File: src/rtl/muldiv_unit.sv
// Iterative RISC-V M-extension multiply/divide unit: radix-2 shift-add multiply and
// restoring divide on operand magnitudes, with sign fix-up and fast paths for divide special cases.
module muldiv_unit #(
   parameter int XLEN = 32
) (
   input  logic            clk_i,
   input  logic            rst_i,
   input  logic            start_i,
   input  logic [2:0]      funct3_i,
   input  logic [XLEN-1:0] operand_a_i,
   input  logic [XLEN-1:0] operand_b_i,
   input  logic            flush_i,
   output logic            busy_o,
   output logic            done_o,
   output logic [XLEN-1:0] result_o,
   output logic [1:0]      state_o
);

   localparam int CW = $clog2(XLEN);
   localparam int PW = 2 * XLEN;

   typedef enum logic [1:0] {IDLE, CALC, FIX, DONE} state_t;

   state_t state, state_next;

   logic [CW-1:0]   count;
   logic [2:0]      op;
   logic            neg_q, neg_r;
   logic [XLEN-1:0] hi, lo, b_mag;

   logic            accept, is_div_in, a_signed_in, b_signed_in, a_neg_in, b_neg_in;
   logic            div_zero, div_ovf, fast;
   logic [XLEN-1:0] a_mag_in, b_mag_in;
   logic [XLEN:0]   mul_sum, div_trial, div_diff;
   logic [PW-1:0]   product;
   logic [XLEN-1:0] quot, rem, fixed_result;

   // Requests are only taken between operations; flush always wins over start.
   assign accept      = start_i && !flush_i && (state == IDLE || state == DONE);
   assign is_div_in   = funct3_i[2];
   assign a_signed_in = is_div_in ? !funct3_i[0] : (funct3_i != 3'b011);
   assign b_signed_in = is_div_in ? !funct3_i[0] : !funct3_i[1];
   assign a_neg_in    = a_signed_in && operand_a_i[XLEN-1];
   assign b_neg_in    = b_signed_in && operand_b_i[XLEN-1];
   assign a_mag_in    = a_neg_in ? ~operand_a_i + XLEN'(1) : operand_a_i;
   assign b_mag_in    = b_neg_in ? ~operand_b_i + XLEN'(1) : operand_b_i;
   assign div_zero    = is_div_in && (operand_b_i == '0);
   assign div_ovf     = is_div_in && !funct3_i[0] && (operand_b_i == '1) &&
                        (operand_a_i == {1'b1, {(XLEN-1){1'b0}}});
   assign fast        = div_zero || div_ovf;

   // hi/lo hold {product_hi, multiplier} for multiply and {remainder, dividend/quotient} for divide.
   assign mul_sum   = {1'b0, hi} + (lo[0] ? {1'b0, b_mag} : '0);
   assign div_trial = {hi, lo[XLEN-1]};
   assign div_diff  = div_trial - {1'b0, b_mag};

   always_comb begin
      product = {hi, lo};
      if (neg_q) product = ~product + PW'(1);
      quot = neg_q ? ~lo + XLEN'(1) : lo;
      rem  = neg_r ? ~hi + XLEN'(1) : hi;
      case (op)
         3'b000:                 fixed_result = product[XLEN-1:0];
         3'b001, 3'b010, 3'b011: fixed_result = product[PW-1:XLEN];
         3'b100, 3'b101:         fixed_result = quot;
         default:                fixed_result = rem;
      endcase
   end

   always_ff @(posedge clk_i or posedge rst_i) begin
      if (rst_i) state <= IDLE;
      else       state <= state_next;
   end

   always_comb begin
      state_next = state;
      case (state)
         IDLE: if (accept) state_next = fast ? DONE : CALC;
         CALC: if (count == CW'(XLEN - 1)) state_next = FIX;
         FIX:  state_next = DONE;
         DONE: state_next = accept ? (fast ? DONE : CALC) : IDLE;
         default: state_next = IDLE;
      endcase
      if (flush_i) state_next = IDLE;
   end

   always_ff @(posedge clk_i or posedge rst_i) begin
      if (rst_i) begin
         count    <= '0;
         op       <= '0;
         neg_q    <= 1'b0;
         neg_r    <= 1'b0;
         hi       <= '0;
         lo       <= '0;
         b_mag    <= '0;
         result_o <= '0;
      end else if (accept) begin
         count <= '0;
         op    <= funct3_i;
         neg_q <= a_neg_in ^ b_neg_in;
         neg_r <= a_neg_in;
         hi    <= '0;
         lo    <= a_mag_in;
         b_mag <= b_mag_in;
         if (div_zero)     result_o <= funct3_i[1] ? operand_a_i : '1;
         else if (div_ovf) result_o <= funct3_i[1] ? '0 : operand_a_i;
      end else if (state == CALC && !flush_i) begin
         count <= count + CW'(1);
         if (op[2]) begin
            // No borrow out of the trial subtraction means the divisor fits.
            if (!div_diff[XLEN]) begin
               hi <= div_diff[XLEN-1:0];
               lo <= {lo[XLEN-2:0], 1'b1};
            end else begin
               hi <= div_trial[XLEN-1:0];
               lo <= {lo[XLEN-2:0], 1'b0};
            end
         end else begin
            {hi, lo} <= {mul_sum, lo[XLEN-1:1]};
         end
      end else if (state == FIX && !flush_i) begin
         result_o <= fixed_result;
      end
   end

   assign busy_o  = (state == CALC) || (state == FIX);
   assign done_o  = (state == DONE);
   assign state_o = state;

endmodule
File: config.mk
export PLATFORM = ihp-sg13g2
export DESIGN_NAME = muldiv_unit
export DESIGN_NICKNAME = d
export VERILOG_FILES = /design/src/rtl/muldiv_unit.sv
export SDC_FILE = /design/constraint.sdc
export NUM_CORES = 1
export LEC_CHECK = 0
export BUFFER_PORTS_ARGS = -buffer_cell sg13g2_buf_1
export CAP_MARGIN = 0
export CORE_AREA = 18 18 297 300
export CTS_CLUSTER_DIAMETER = 60
export DETAILED_ROUTE_END_ITERATION = 10
export DIE_AREA = 0 0 315 318
export PLACE_DENSITY_LB_ADDON = 0.3
export SLEW_MARGIN = 20
export SYNTH_ARGS = -nofsm -noshare
export SYNTH_HDL_FRONTEND = slang
export SYNTH_SLANG_ARGS = --single-unit
File: constraint.sdc
create_clock -name clk_i -period 9.7 [get_ports clk_i]
set_clock_uncertainty 0.15 [all_clocks]
set_input_delay 1.94 -clock clk_i [delete_from_list [all_inputs] [get_ports clk_i]]
set_output_delay 1.94 -clock clk_i [all_outputs]
set_load 0.02 [all_outputs]
File: ihp-sg13g2_excerpts/config.mk
# Excerpt of ihp-sg13g2/config.mk
# A value set with ?= is a default, which the design's own settings replace.
export DONT_USE_CELLS += \
sg13g2_lgcp_1 \
sg13g2_sighold \
sg13g2_slgcp_1 \
sg13g2_dfrbp_2
export IO_PLACER_V ?= Metal2
export IO_PLACER_H ?= Metal3
export MIN_ROUTING_LAYER    ?= Metal2
export MAX_ROUTING_LAYER    ?= Metal5
File: ihp-sg13g2_excerpts/tech.lef
# Excerpt of ihp-sg13g2/lef/sg13g2_tech.lef
LAYER Metal2
  TYPE ROUTING ;
  DIRECTION VERTICAL ;
  PITCH 0.48 ;
  WIDTH 0.20 ;
END Metal2
LAYER Metal3
  TYPE ROUTING ;
  DIRECTION HORIZONTAL ;
  PITCH 0.42 ;
  WIDTH 0.20 ;
END Metal3
LAYER Metal4
  TYPE ROUTING ;
  DIRECTION VERTICAL ;
  PITCH 0.48 ;
  WIDTH 0.20 ;
END Metal4
LAYER Metal5
  TYPE ROUTING ;
  DIRECTION HORIZONTAL ;
  PITCH 0.42 ;
  WIDTH 0.20 ;
END Metal5
# Excerpt of ihp-sg13g2/lef/sg13g2_stdcell.lef
SITE CoreSite
  CLASS CORE ;
  SIZE 0.48 BY 3.78 ;
END CoreSite
File: ihp-sg13g2_excerpts/setRC.tcl
# Excerpt of ihp-sg13g2/setRC.tcl
# Resistance in kohm and capacitance in pF, per um of wire. Final timing uses extracted values instead.
set_layer_rc -layer Metal2 -resistance 2.53519E-03 -capacitance 1.69121E-04
set_layer_rc -layer Metal3 -resistance 1.54329E-03 -capacitance 1.82832E-04
set_layer_rc -layer Metal4 -resistance 6.31424E-04 -capacitance 1.66454E-04
set_layer_rc -layer Metal5 -resistance 6.84051E-04 -capacitance 8.57431E-05
set_wire_rc -signal -resistance 2.07259E-03 -capacitance 1.73072E-04
set_wire_rc -clock -resistance 2.48603E-03 -capacitance 1.44812E-04
File: ihp-sg13g2_excerpts/cells.lib
/* Excerpt of the cell library that the flow read, with its values unchanged. It holds, for a
   selection of cell families, the type with the most instances after synthesis of the first run. It
   also covers part of the worst setup path after synthesis of the first run. Delay tables are given
   for some arcs of that path, cut to the rows and columns near its slews and loads. Everything else
   is left out. */
/* ihp-sg13g2/lib/sg13g2_stdcell_typ_1p20V_25C.lib */
library (sg13g2_stdcell_typ_1p20V_25C) {
  delay_model : table_lookup;
  capacitive_load_unit (1,pf);
  leakage_power_unit : "1pW";
  time_unit : "1ns";
  voltage_unit : "1V";
  input_threshold_pct_fall : 50;
  input_threshold_pct_rise : 50;
  nom_temperature : 25;
  nom_voltage : 1.2;
  output_threshold_pct_fall : 50;
  output_threshold_pct_rise : 50;
  slew_lower_threshold_pct_fall : 20;
  slew_lower_threshold_pct_rise : 20;
  slew_upper_threshold_pct_fall : 80;
  slew_upper_threshold_pct_rise : 80;
  operating_conditions (sg13g2_stdcell_typ_1p20V_25C) {
    process : 1;
    temperature : 25;
    voltage : 1.2;
  }
  lu_table_template (TIMING_DELAY_7x7ds1) {
    variable_1 : input_net_transition;
    variable_2 : total_output_net_capacitance;
  }
  cell (sg13g2_a21oi_2) {
    area : 14.5152;
    pin (Y) {
      direction : "output";
      function : "!((A1*A2)+B1)";
      timing () {
        related_pin : "A1";
        timing_sense : negative_unate;
        timing_type : combinational;
        cell_rise (TIMING_DELAY_7x7ds1) {
          index_1 ("0.0186, 0.0966");
          index_2 ("0.001, 0.0468");
          values ( \
            "0.0426892, 0.17852", \
            "0.0672979, 0.210893" \
          );
        }
      }
    }
    pin (A1) {
      direction : "input";
      capacitance : 0.00581304;
    }
    pin (A2) {
      direction : "input";
      capacitance : 0.00608028;
    }
    pin (B1) {
      direction : "input";
      capacitance : 0.00564011;
    }
  }
  cell (sg13g2_and4_1) {
    area : 14.5152;
    pin (X) {
      direction : "output";
      function : "(A*B*C*D)";
      timing () {
        related_pin : "D";
        timing_sense : positive_unate;
        timing_type : combinational;
        cell_rise (TIMING_DELAY_7x7ds1) {
          index_1 ("0.0186, 0.0966, 0.174");
          index_2 ("0.001, 0.0234");
          values ( \
            "0.139669, 0.222515", \
            "0.167619, 0.250848", \
            "0.188147, 0.272422" \
          );
        }
      }
    }
    pin (A) {
      direction : "input";
      capacitance : 0.00236977;
    }
    pin (B) {
      direction : "input";
      capacitance : 0.00249579;
    }
    pin (C) {
      direction : "input";
      capacitance : 0.00249119;
    }
    pin (D) {
      direction : "input";
      capacitance : 0.00249915;
    }
  }
  cell (sg13g2_buf_1) {
    area : 7.2576;
    cell_leakage_power : 110.317;
    pin (X) {
      direction : "output";
      function : "A";
    }
    pin (A) {
      direction : "input";
      capacitance : 0.00226339;
    }
  }
  cell (sg13g2_buf_16) {
    area : 45.36;
    pin (X) {
      direction : "output";
      function : "A";
      timing () {
        related_pin : "A";
        timing_sense : positive_unate;
        timing_type : combinational;
        cell_fall (TIMING_DELAY_7x7ds1) {
          index_1 ("0.0186, 0.0966");
          index_2 ("0.001, 0.3744");
          values ( \
            "0.0631229, 0.12956", \
            "0.100157, 0.167888" \
          );
        }
      }
    }
    pin (A) {
      direction : "input";
      capacitance : 0.0170499;
    }
  }
  cell (sg13g2_nand2_1) {
    area : 7.2576;
    cell_leakage_power : 81.2456;
    pin (Y) {
      direction : "output";
      function : "!(A*B)";
    }
    pin (A) {
      direction : "input";
      capacitance : 0.00288593;
    }
    pin (B) {
      direction : "input";
      capacitance : 0.00297812;
    }
  }
  cell (sg13g2_nand3b_1) {
    area : 12.7008;
    pin (Y) {
      direction : "output";
      function : "!(!A_N*B*C)";
      timing () {
        related_pin : "B";
        timing_sense : negative_unate;
        timing_type : combinational;
        cell_fall (TIMING_DELAY_7x7ds1) {
          index_1 ("0.0186, 0.0966");
          index_2 ("0.001, 0.0234");
          values ( \
            "0.0562315, 0.19242", \
            "0.0810279, 0.225939" \
          );
        }
      }
    }
    pin (A_N) {
      direction : "input";
      capacitance : 0.00222256;
    }
    pin (B) {
      direction : "input";
      capacitance : 0.00297309;
    }
    pin (C) {
      direction : "input";
      capacitance : 0.00298984;
    }
  }
  cell (sg13g2_nor2_1) {
    area : 7.2576;
    cell_leakage_power : 82.9235;
    pin (Y) {
      direction : "output";
      function : "!(A+B)";
    }
    pin (A) {
      direction : "input";
      capacitance : 0.00304068;
    }
    pin (B) {
      direction : "input";
      capacitance : 0.00291906;
    }
  }
  cell (sg13g2_nor3_2) {
    area : 16.3296;
    pin (Y) {
      direction : "output";
      function : "!(A+B+C)";
      timing () {
        related_pin : "C";
        timing_sense : negative_unate;
        timing_type : combinational;
        cell_rise (TIMING_DELAY_7x7ds1) {
          index_1 ("0.0966, 0.174");
          index_2 ("0.001, 0.0468");
          values ( \
            "0.0695274, 0.282839", \
            "0.0837911, 0.313448" \
          );
        }
      }
    }
    pin (A) {
      direction : "input";
      capacitance : 0.00575969;
    }
    pin (B) {
      direction : "input";
      capacitance : 0.0057518;
    }
    pin (C) {
      direction : "input";
      capacitance : 0.00557185;
    }
  }
  cell (sg13g2_o21ai_1) {
    area : 9.072;
    cell_leakage_power : 126.64;
    pin (Y) {
      direction : "output";
      function : "!((A1+A2)*B1)";
    }
    pin (A1) {
      direction : "input";
      capacitance : 0.00337155;
    }
    pin (A2) {
      direction : "input";
      capacitance : 0.0033406;
    }
    pin (B1) {
      direction : "input";
      capacitance : 0.00320963;
    }
  }
  cell (sg13g2_xnor2_1) {
    area : 14.5152;
    cell_leakage_power : 194.767;
    pin (Y) {
      direction : "output";
      function : "!(A^B)";
    }
    pin (A) {
      direction : "input";
      capacitance : 0.00562179;
    }
    pin (B) {
      direction : "input";
      capacitance : 0.00508831;
    }
  }
}
* Cells and area after synthesis of the first run, for the excerpt's cell types
** Instances and area
- o21ai_1 :: number 344, area 3120.8 sq um
- buf_1 :: number 277, area 2010.4 sq um
- nand2_1 :: number 263, area 1908.7 sq um
- nor2_1 :: number 210, area 1524.1 sq um
- xnor2_1 :: number 187, area 2714.3 sq um
- and4_1 :: number 12, area 174.2 sq um
- nand3b_1 :: number 9, area 114.3 sq um
- nor3_2 :: number 2, area 32.7 sq um
- a21oi_2 :: number 2, area 29.0 sq um
- buf_16 :: number 1, area 45.4 sq um
- other types (25) :: number 1098, area 16824.3 sq um
- all cells :: number 2405, area 28498.1 sq um

* Slew, load and delay along the worst setup path after synthesis of the first run
No wires, ideal clock.
** Launch
- Path kind :: input to register
- Input arrival :: 1.9400 ns
** Arcs
- buf_8 :: pins A->X, edge in and out fall->fall, input slew 0.0000 ns, fanout 6, load 0.0206 pF, arc delay 0.0611 ns, output arrival 2.0011 ns
- nor4_2 :: pins A->Y, edge in and out fall->rise, input slew 0.0227 ns, fanout 3, load 0.0082 pF, arc delay 0.1555 ns, output arrival 2.1566 ns
- and4_1 :: pins D->X, edge in and out rise->rise, input slew 0.1306 ns, fanout 1, load 0.0039 pF, arc delay 0.1873 ns, output arrival 2.3439 ns
- buf_4 :: pins A->X, edge in and out rise->rise, input slew 0.0428 ns, fanout 4, load 0.0118 pF, arc delay 0.0926 ns, output arrival 2.4365 ns
- and4_1 :: pins D->X, edge in and out rise->rise, input slew 0.0303 ns, fanout 1, load 0.0027 pF, arc delay 0.1500 ns, output arrival 2.5865 ns
- buf_2 :: pins A->X, edge in and out rise->rise, input slew 0.0377 ns, fanout 3, load 0.0087 pF, arc delay 0.0770 ns, output arrival 2.6635 ns
- and4_1 :: pins D->X, edge in and out rise->rise, input slew 0.0306 ns, fanout 1, load 0.0087 pF, arc delay 0.1725 ns, output arrival 2.8360 ns
- buf_8 :: pins A->X, edge in and out rise->rise, input slew 0.0606 ns, fanout 4, load 0.0115 pF, arc delay 0.0804 ns, output arrival 2.9164 ns
- and4_1 :: pins C->X, edge in and out rise->rise, input slew 0.0214 ns, fanout 1, load 0.0039 pF, arc delay 0.1473 ns, output arrival 3.0637 ns
- buf_4 :: pins A->X, edge in and out rise->rise, input slew 0.0423 ns, fanout 4, load 0.0123 pF, arc delay 0.0928 ns, output arrival 3.1565 ns
- nand3b_1 :: pins B->Y, edge in and out rise->fall, input slew 0.0308 ns, fanout 3, load 0.0114 pF, arc delay 0.1240 ns, output arrival 3.2805 ns
- nor3_2 :: pins C->Y, edge in and out fall->rise, input slew 0.1242 ns, fanout 1, load 0.0087 pF, arc delay 0.1115 ns, output arrival 3.3920 ns
- buf_8 :: pins A->X, edge in and out rise->rise, input slew 0.1052 ns, fanout 7, load 0.0197 pF, arc delay 0.1039 ns, output arrival 3.4958 ns
- nand3_1 :: pins A->Y, edge in and out rise->fall, input slew 0.0274 ns, fanout 1, load 0.0036 pF, arc delay 0.0624 ns, output arrival 3.5583 ns
- buf_4 :: pins A->X, edge in and out fall->fall, input slew 0.0617 ns, fanout 10, load 0.0340 pF, arc delay 0.1062 ns, output arrival 3.6644 ns
- a21oi_2 :: pins A1->Y, edge in and out fall->rise, input slew 0.0415 ns, fanout 3, load 0.0119 pF, arc delay 0.0829 ns, output arrival 3.7474 ns
- nor2_2 :: pins B->Y, edge in and out rise->fall, input slew 0.0796 ns, fanout 2, load 0.0059 pF, arc delay 0.0442 ns, output arrival 3.7915 ns
- o21ai_1 :: pins A2->Y, edge in and out fall->rise, input slew 0.0316 ns, fanout 2, load 0.0088 pF, arc delay 0.1187 ns, output arrival 3.9102 ns
- nand2b_2 :: pins B->Y, edge in and out rise->fall, input slew 0.1254 ns, fanout 1, load 0.0084 pF, arc delay 0.0741 ns, output arrival 3.9843 ns
- buf_8 :: pins A->X, edge in and out fall->fall, input slew 0.0557 ns, fanout 9, load 0.0518 pF, arc delay 0.0987 ns, output arrival 4.0830 ns
- buf_16 :: pins A->X, edge in and out fall->fall, input slew 0.0358 ns, fanout 10, load 0.0281 pF, arc delay 0.0761 ns, output arrival 4.1592 ns
- a221oi_1 :: pins C1->Y, edge in and out fall->rise, input slew 0.0218 ns, fanout 1, load 0.0027 pF, arc delay 0.0747 ns, output arrival 4.2338 ns
- a21o_1 :: pins B1->X, edge in and out rise->rise, input slew 0.1063 ns, fanout 1, load 0.0014 pF, arc delay 0.0908 ns, output arrival 4.3247 ns
** End of the path
- Data arrival time :: 4.3247 ns
- Data required time :: 9.4330 ns
- Slack :: 5.1083 ns

==> metrics, run 1 <==
status finished, violations left; failing checks max-fanout violations; clk slew on worst S/H paths about 20 ps; port bufs between 100 and 150; Post-synth top flop dfrbpq_1; nets@finish 2,529; Row Count 74; total congestion overflow 0; Max Cap Violations 0; detailed-route wire length around 75,000 um; Max transition margin about four fifths; syn_area_per_cell 11.9 um2; Pleak 3090 nW; final count of hold timing violations 0; max-fanout violation count 1; Setup TNS 0 ps; post-DR vias/cell 6.84; core area 0.0779 mm2; Hold Crit Class flip-flop to flip-flop; Layout area overhead 6.63%; Crit path depth 18; die height 318 um; period utilization 54.8%; DRT Pass-1 Iters 5; share of cells above drive strength 1 2.47%; Setup Viol. Count Final 0; DR iter-0 viols about 1,400; die width between 300 and 400 um; post-CTS sizing 0; routability congestion estimate 0.536; Via Count 16,900; Fmax approximately 190 MHz; min Tclk post-route 5310 ps; Post-synth top cells o21ai_1 (344), buf_1 (277), nand2_1 (263), nor2_1 (210), xnor2_1 (187); critical path type input pin to flip-flop; die area 0.100 mm2; WL/cell 30.6 um; TritonCTS buffer count 49; pin count of the biggest net entering global routing 17; H-Tree Level Count 5; hold path depth 2; DRC 0; n_taps 0; CP max FO 8; Starting Density a little over a third; RSZ-0062 raised after global routing false; number of global-route vias before repair 16,100; IO Pins 107; antenna cells 0; post-synthesis sequential element count 140; synthesized area 0.0285 mm2; CTS tree built; CTS root buf buf_16; Top Family by Delay on Critical Path simple AND/OR/NAND/NOR gates; dpl cell area 0.0281 mm2; HPWL Detailed 61,500 um; slowest stage delay, CP 340 ps; R2R cell count 17; final worst slack 4390 ps; Mapped Cells 2,405; Startpoint Class input pin; Synth area leaders dfrbpq_1 (24%), o21ai_1 (11%), xnor2_1 (9.5%); CTS Buffer Depth 3; first-pass GRT wire length roughly 110,000 um; clock latency on the worst-skew pair about 300 ps; worst hold margin 127 ps; hold bufs inserted after CTS 0; Worst Path Arrival 5340 ps; Syn Nets approximately 2,500; area of the multi-input gates 0.0182 mm2; post-route ant nets 0; worst path cell trace buf_1 -> nor4_2 -> and4_1 -> and4_1 -> and4_1 -> and4_1 -> nand3b_1 -> nor3_2 -> nand3_1 -> a21oi_2 -> nor2_2 -> o21ai_1 -> nand2b_2 -> buf_1 -> buf_1 -> buf_1 -> a221oi_1 -> a21o_1; dominant cell type by area after synthesis dfrbpq_1; Worst setup EP type flip-flop; CP required approximately 9700 ps; Seq/Total Area, Yosys 24.1%; count leader, synth o21ai_1; initial antenna violation count 0; fin. max-slew vios 0; setup bufs post-CTS 0; Worst VDD drop 0.00238 V; GRT Total Usage 9.69%; number of distinct library cells after synthesis 35; area share of the leading cell type in the synthesized netlist 24.1%; CP bufs+invs 4; clock net sink count 140; Design Area, Final 0.0304 mm2; Slowest-stage cell, CP nor3_2; YS warnings 1; fillcell total 5,120; Pwr Density 133 mW/mm2; Setup WS pre-CTS 4050 ps; worst-margin pin slew about 520 ps; FF/Latch Area between 0.006 and 0.007 mm2
[state kept, by name, summed over array words and instances (netlist names)]
name,cells
hi,32
b_mag,32
count,5
lo,32
neg_r,1
state_o,2
neg_q,1
result_o,32
op,3
[stage by stage]
stage / power (W) / cells / utilization (%)
CTS: 0.00402 / 2468 / 39.0
global route: 0.00429 / 2468 / 39.0
floorplan: 0.00259 / 2405 / -
finish: 0.00404 / 2468 / 39.0
global placement: 0.00298 / 2407 / 36.1
detailed placement: 0.00300 / 2407 / 36.1
[power by group]
part           switching, W  total (W)  internal (W)
Clock              0.000272    0.00101      0.000735
Combinational       0.00112    0.00179      0.000672
Sequential         0.000177    0.00124       0.00106
[tightest hold or removal path: stages, from the launching register on]
cell,delay [ps]
dfrbpq_1,170
nand2_1,30
o21ai_1,40
[cell usage in the layout (no fill, tap or decap)]
master / synthesis / routed
a21o_1: 39 / 39
a21oi_1: 172 / 172
a21oi_2: 2 / 2
a221oi_1: 57 / 57
a22oi_1: 65 / 65
and2_1: 51 / 51
and3_1: 11 / 11
and4_1: 12 / 12
buf_1: 277 / 350
buf_16: 1 / 49
dfrbpq_1: 140 / 140
inv_1: 85 / 97
mux2_1: 16 / 16
nand2_1: 263 / 263
nand2b_1: 61 / 61
nand2b_2: 1 / 1
nand3_1: 65 / 65
nand3b_1: 9 / 9
nand4_1: 29 / 29
nor2_1: 210 / 210
nor2_2: 1 / 1
nor2b_1: 47 / 47
nor3_1: 48 / 48
nor3_2: 2 / 2
nor4_1: 28 / 28
nor4_2: 6 / 6
o21ai_1: 344 / 344
or2_1: 29 / 29
or3_1: 13 / 13
or4_1: 8 / 8
xnor2_1: 187 / 187
xor2_1: 56 / 56
[cell type report]
class,instances,area share [%]
clock inverter,12,0.215
inverter,85,1.52
timing repair buffer,350,8.36
clock buffer,49,7.31
multi-input combinational,1832,60.0
sequential,140,22.6
[kinds of logic (layout without fill, tap and decap cells)]
group	Yosys count	count (layout)	share of synthesized area, %
and+or+nand+nor	894	894	27.0
AOI/OAI and AO/OA	679	679	23.6
buffers and inverters	433	496	11.9
muxes	16	16	1.02
DFF	140	140	24.1
xor gates and xnor gates	243	243	12.4
[final timing paths]
| check | startpoint | endpoint | slack (ps) |
|---|---|---|---|
| hold reg to reg | result_o[28] | result_o[28] | 130 |
| hold / removal | result_o[28] | result_o[28] | 130 |
| max in group asynchronous | rst_i | result_o[25] | 6260 |
| setup reg to reg | hi[13] | hi[6] | 5820 |
| setup / recovery | operand_b_i[0] | result_o[0] | 4390 |
| min in group asynchronous | rst_i | hi[2] | 1830 |
[routing by layer]
layer,global-route usage (%),vias up,routed length [um]
Metal2,23.7,7830,36900
Metal4,0.429,9,5240
Metal1,-,8295,-
Metal5,0,-,46
Metal3,15.4,740,33200
Note: power is estimated with default switching activity, not from simulation.
==> run 2: changes to the inputs <==
==> constraint.sdc (replaced) <==
create_clock -name clk_i -period 4.94 [get_ports clk_i]
set_clock_uncertainty 0.15 [all_clocks]
set_input_delay 0.988 -clock clk_i [delete_from_list [all_inputs] [get_ports clk_i]]
set_output_delay 0.988 -clock clk_i [all_outputs]
set_load 0.02 [all_outputs]
==> metrics, run 2 (same netlist as run 1, synthesis figures left out) <==
port bufs 106; Starting Density 36.6%; Worst Hold Path EP result_o[26]; critical path type input pin to flip-flop; number of global-route vias before repair 16,200; period utilization 83.5%; final core utilization 39.0%; clk slew on worst S/H paths 20 ps; worst-margin pin slew 588 ps; total congestion overflow 0; pin count of the biggest net entering global routing 17; clock net sink count 140; post-route ant nets 0; GRT Total Usage about a tenth; total power 0.00794 W; Pleak 3100 nW; status finished, violations left; Max transition margin 76.5%; CTS Buffer Depth 3; HPWL Detailed 62,000 um; hold path start result_o[26]; WL/cell 30.8 um; CTS tree built; nets@finish 2,528; max-fanout violation count 1; Row Count between 70 and 80; share of cells above drive strength 1 2.47%; commonest non-fill, non-tap cell in the layout buf_1; detailed-route wire length 76,100 um; CP max FO 8; Hold Crit Class flip-flop to flip-flop; initial antenna violation count 0; die area 0.100 mm2; RSZ-0062 raised after global routing false; Setup TNS 0 ps; r2r startpoint lo[31]; first-pass GRT wire length 116,000 um; DR iter-0 viols between 1,000 and 1,500; Pwr Density 261 mW/mm2; commonest non-fill, non-tap cells in the layout buf_1 (349), o21ai_1 (344), nand2_1 (263), nor2_1 (210), xnor2_1 (187); r2r endpoint hi[6]; clock latency on the worst-skew pair roughly 300 ps; Setup Viol. Count Final 0; min Tclk post-route ~4100 ps; Worst VDD drop roughly 0.006 V; Layout area overhead 6.60%; DRT Pass-1 Iters 5; die height 318 um; Worst R2R Setup Slack 1270 ps; die width 315 um; setup bufs post-CTS 0; DRC 0; hold bufs inserted after CTS 0; R2R cell count 16; CTS root buf buf_16; routability congestion estimate 0.524; post-DR vias/cell 6.83; core area 0.0779 mm2; TritonCTS buffer count 49; fillcell total 5,119; failing checks max-fanout violations; Startpoint Class input pin; Fmax approximately 240 MHz; fin. max-slew vios 0; Max Cap Violations 0; n_taps 0; Via Count 16,800; H-Tree Level Count 5; CP required between 4000 and 5000 ps; post-CTS sizing 0; Worst Path Arrival about 4200 ps; antenna cells 0; hold path depth 2; final count of hold timing violations 0; IO Pins approximately 110; Worst setup EP type flip-flop
==> run 2: cell types whose count changed in the layout (fill, tap and decap cells not counted) <==
cell and change:
buf_1 -1
==> run 2: worst max-delay path, cell delays in order <==
cell and delay (ps):
buf_1 120, nor4_2 290, and4_1 280, and4_1 210, and4_1 220, and4_1 240
nand3b_1 170, nor3_2 250, nand3_1 280, a21oi_2 140, nor2_2 50, o21ai_1 140
nand2b_2 170, buf_1 180, buf_1 210, a221oi_1 120, a21o_1 100
==> run 2: metal layers <==
layer | GRT usage, % | share of wire [%] | wire length (um) | vias to the layer above
Metal2 | 24.2 | 50 | 37700 | 7843
Metal4 | 0.542 | 6.2 | 4690 | 6
Metal5 | 0 | 0.045 | 34 | -
Metal3 | 15.4 | 44 | 33600 | 691
Metal1 | - | - | - | 8309
==> run 2: worst max-delay path by stage <==
stage,from,to,depth (start not counted)
floorplan,rst_i,b_mag[0],1
global placement,operand_b_i[0],result_o[0],17
detailed placement,operand_b_i[0],result_o[0],17
CTS,operand_b_i[0],result_o[0],17
global route,operand_b_i[0],result_o[0],17
finish,operand_b_i[0],result_o[0],17
==> run 2: cell type report <==
class / instances / area [um2] / share of cell area (%)
Clock inverter: 12 / 65.3 / 0.215
Sequential cell: 140 / 6860 / 22.6
Clock buffer: 49 / 2220 / 7.32
Multi-Input combinational cell: 1832 / 18200 / 60.0
Timing Repair Buffer: 349 / 2530 / 8.34
Inverter: 85 / 463 / 1.52
==> run 2: stage by stage <==
step	instance area, um2	instances	hold slack (ps)	worst slack [ps]
2_1_floorplan	28500	2405	124	1200
3_3_place_gp	28100	2406	121	665
3_5_place_dp	28100	2406	136	576
4_1_cts	30400	2467	141	916
5_1_grt	30400	2467	163	607
6_report	30400	2467	137	815
==> run 2: power by group <==
| group | total, W | switching [W] | internal, W |
|---|---|---|---|
| clock | 0.00199 | 0.000545 | 0.00144 |
| combinational | 0.00350 | 0.00219 | 0.00132 |
| sequential | 0.00244 | 0.000357 | 0.00208 |
| total | 0.00794 | 0.00309 | 0.00484 |
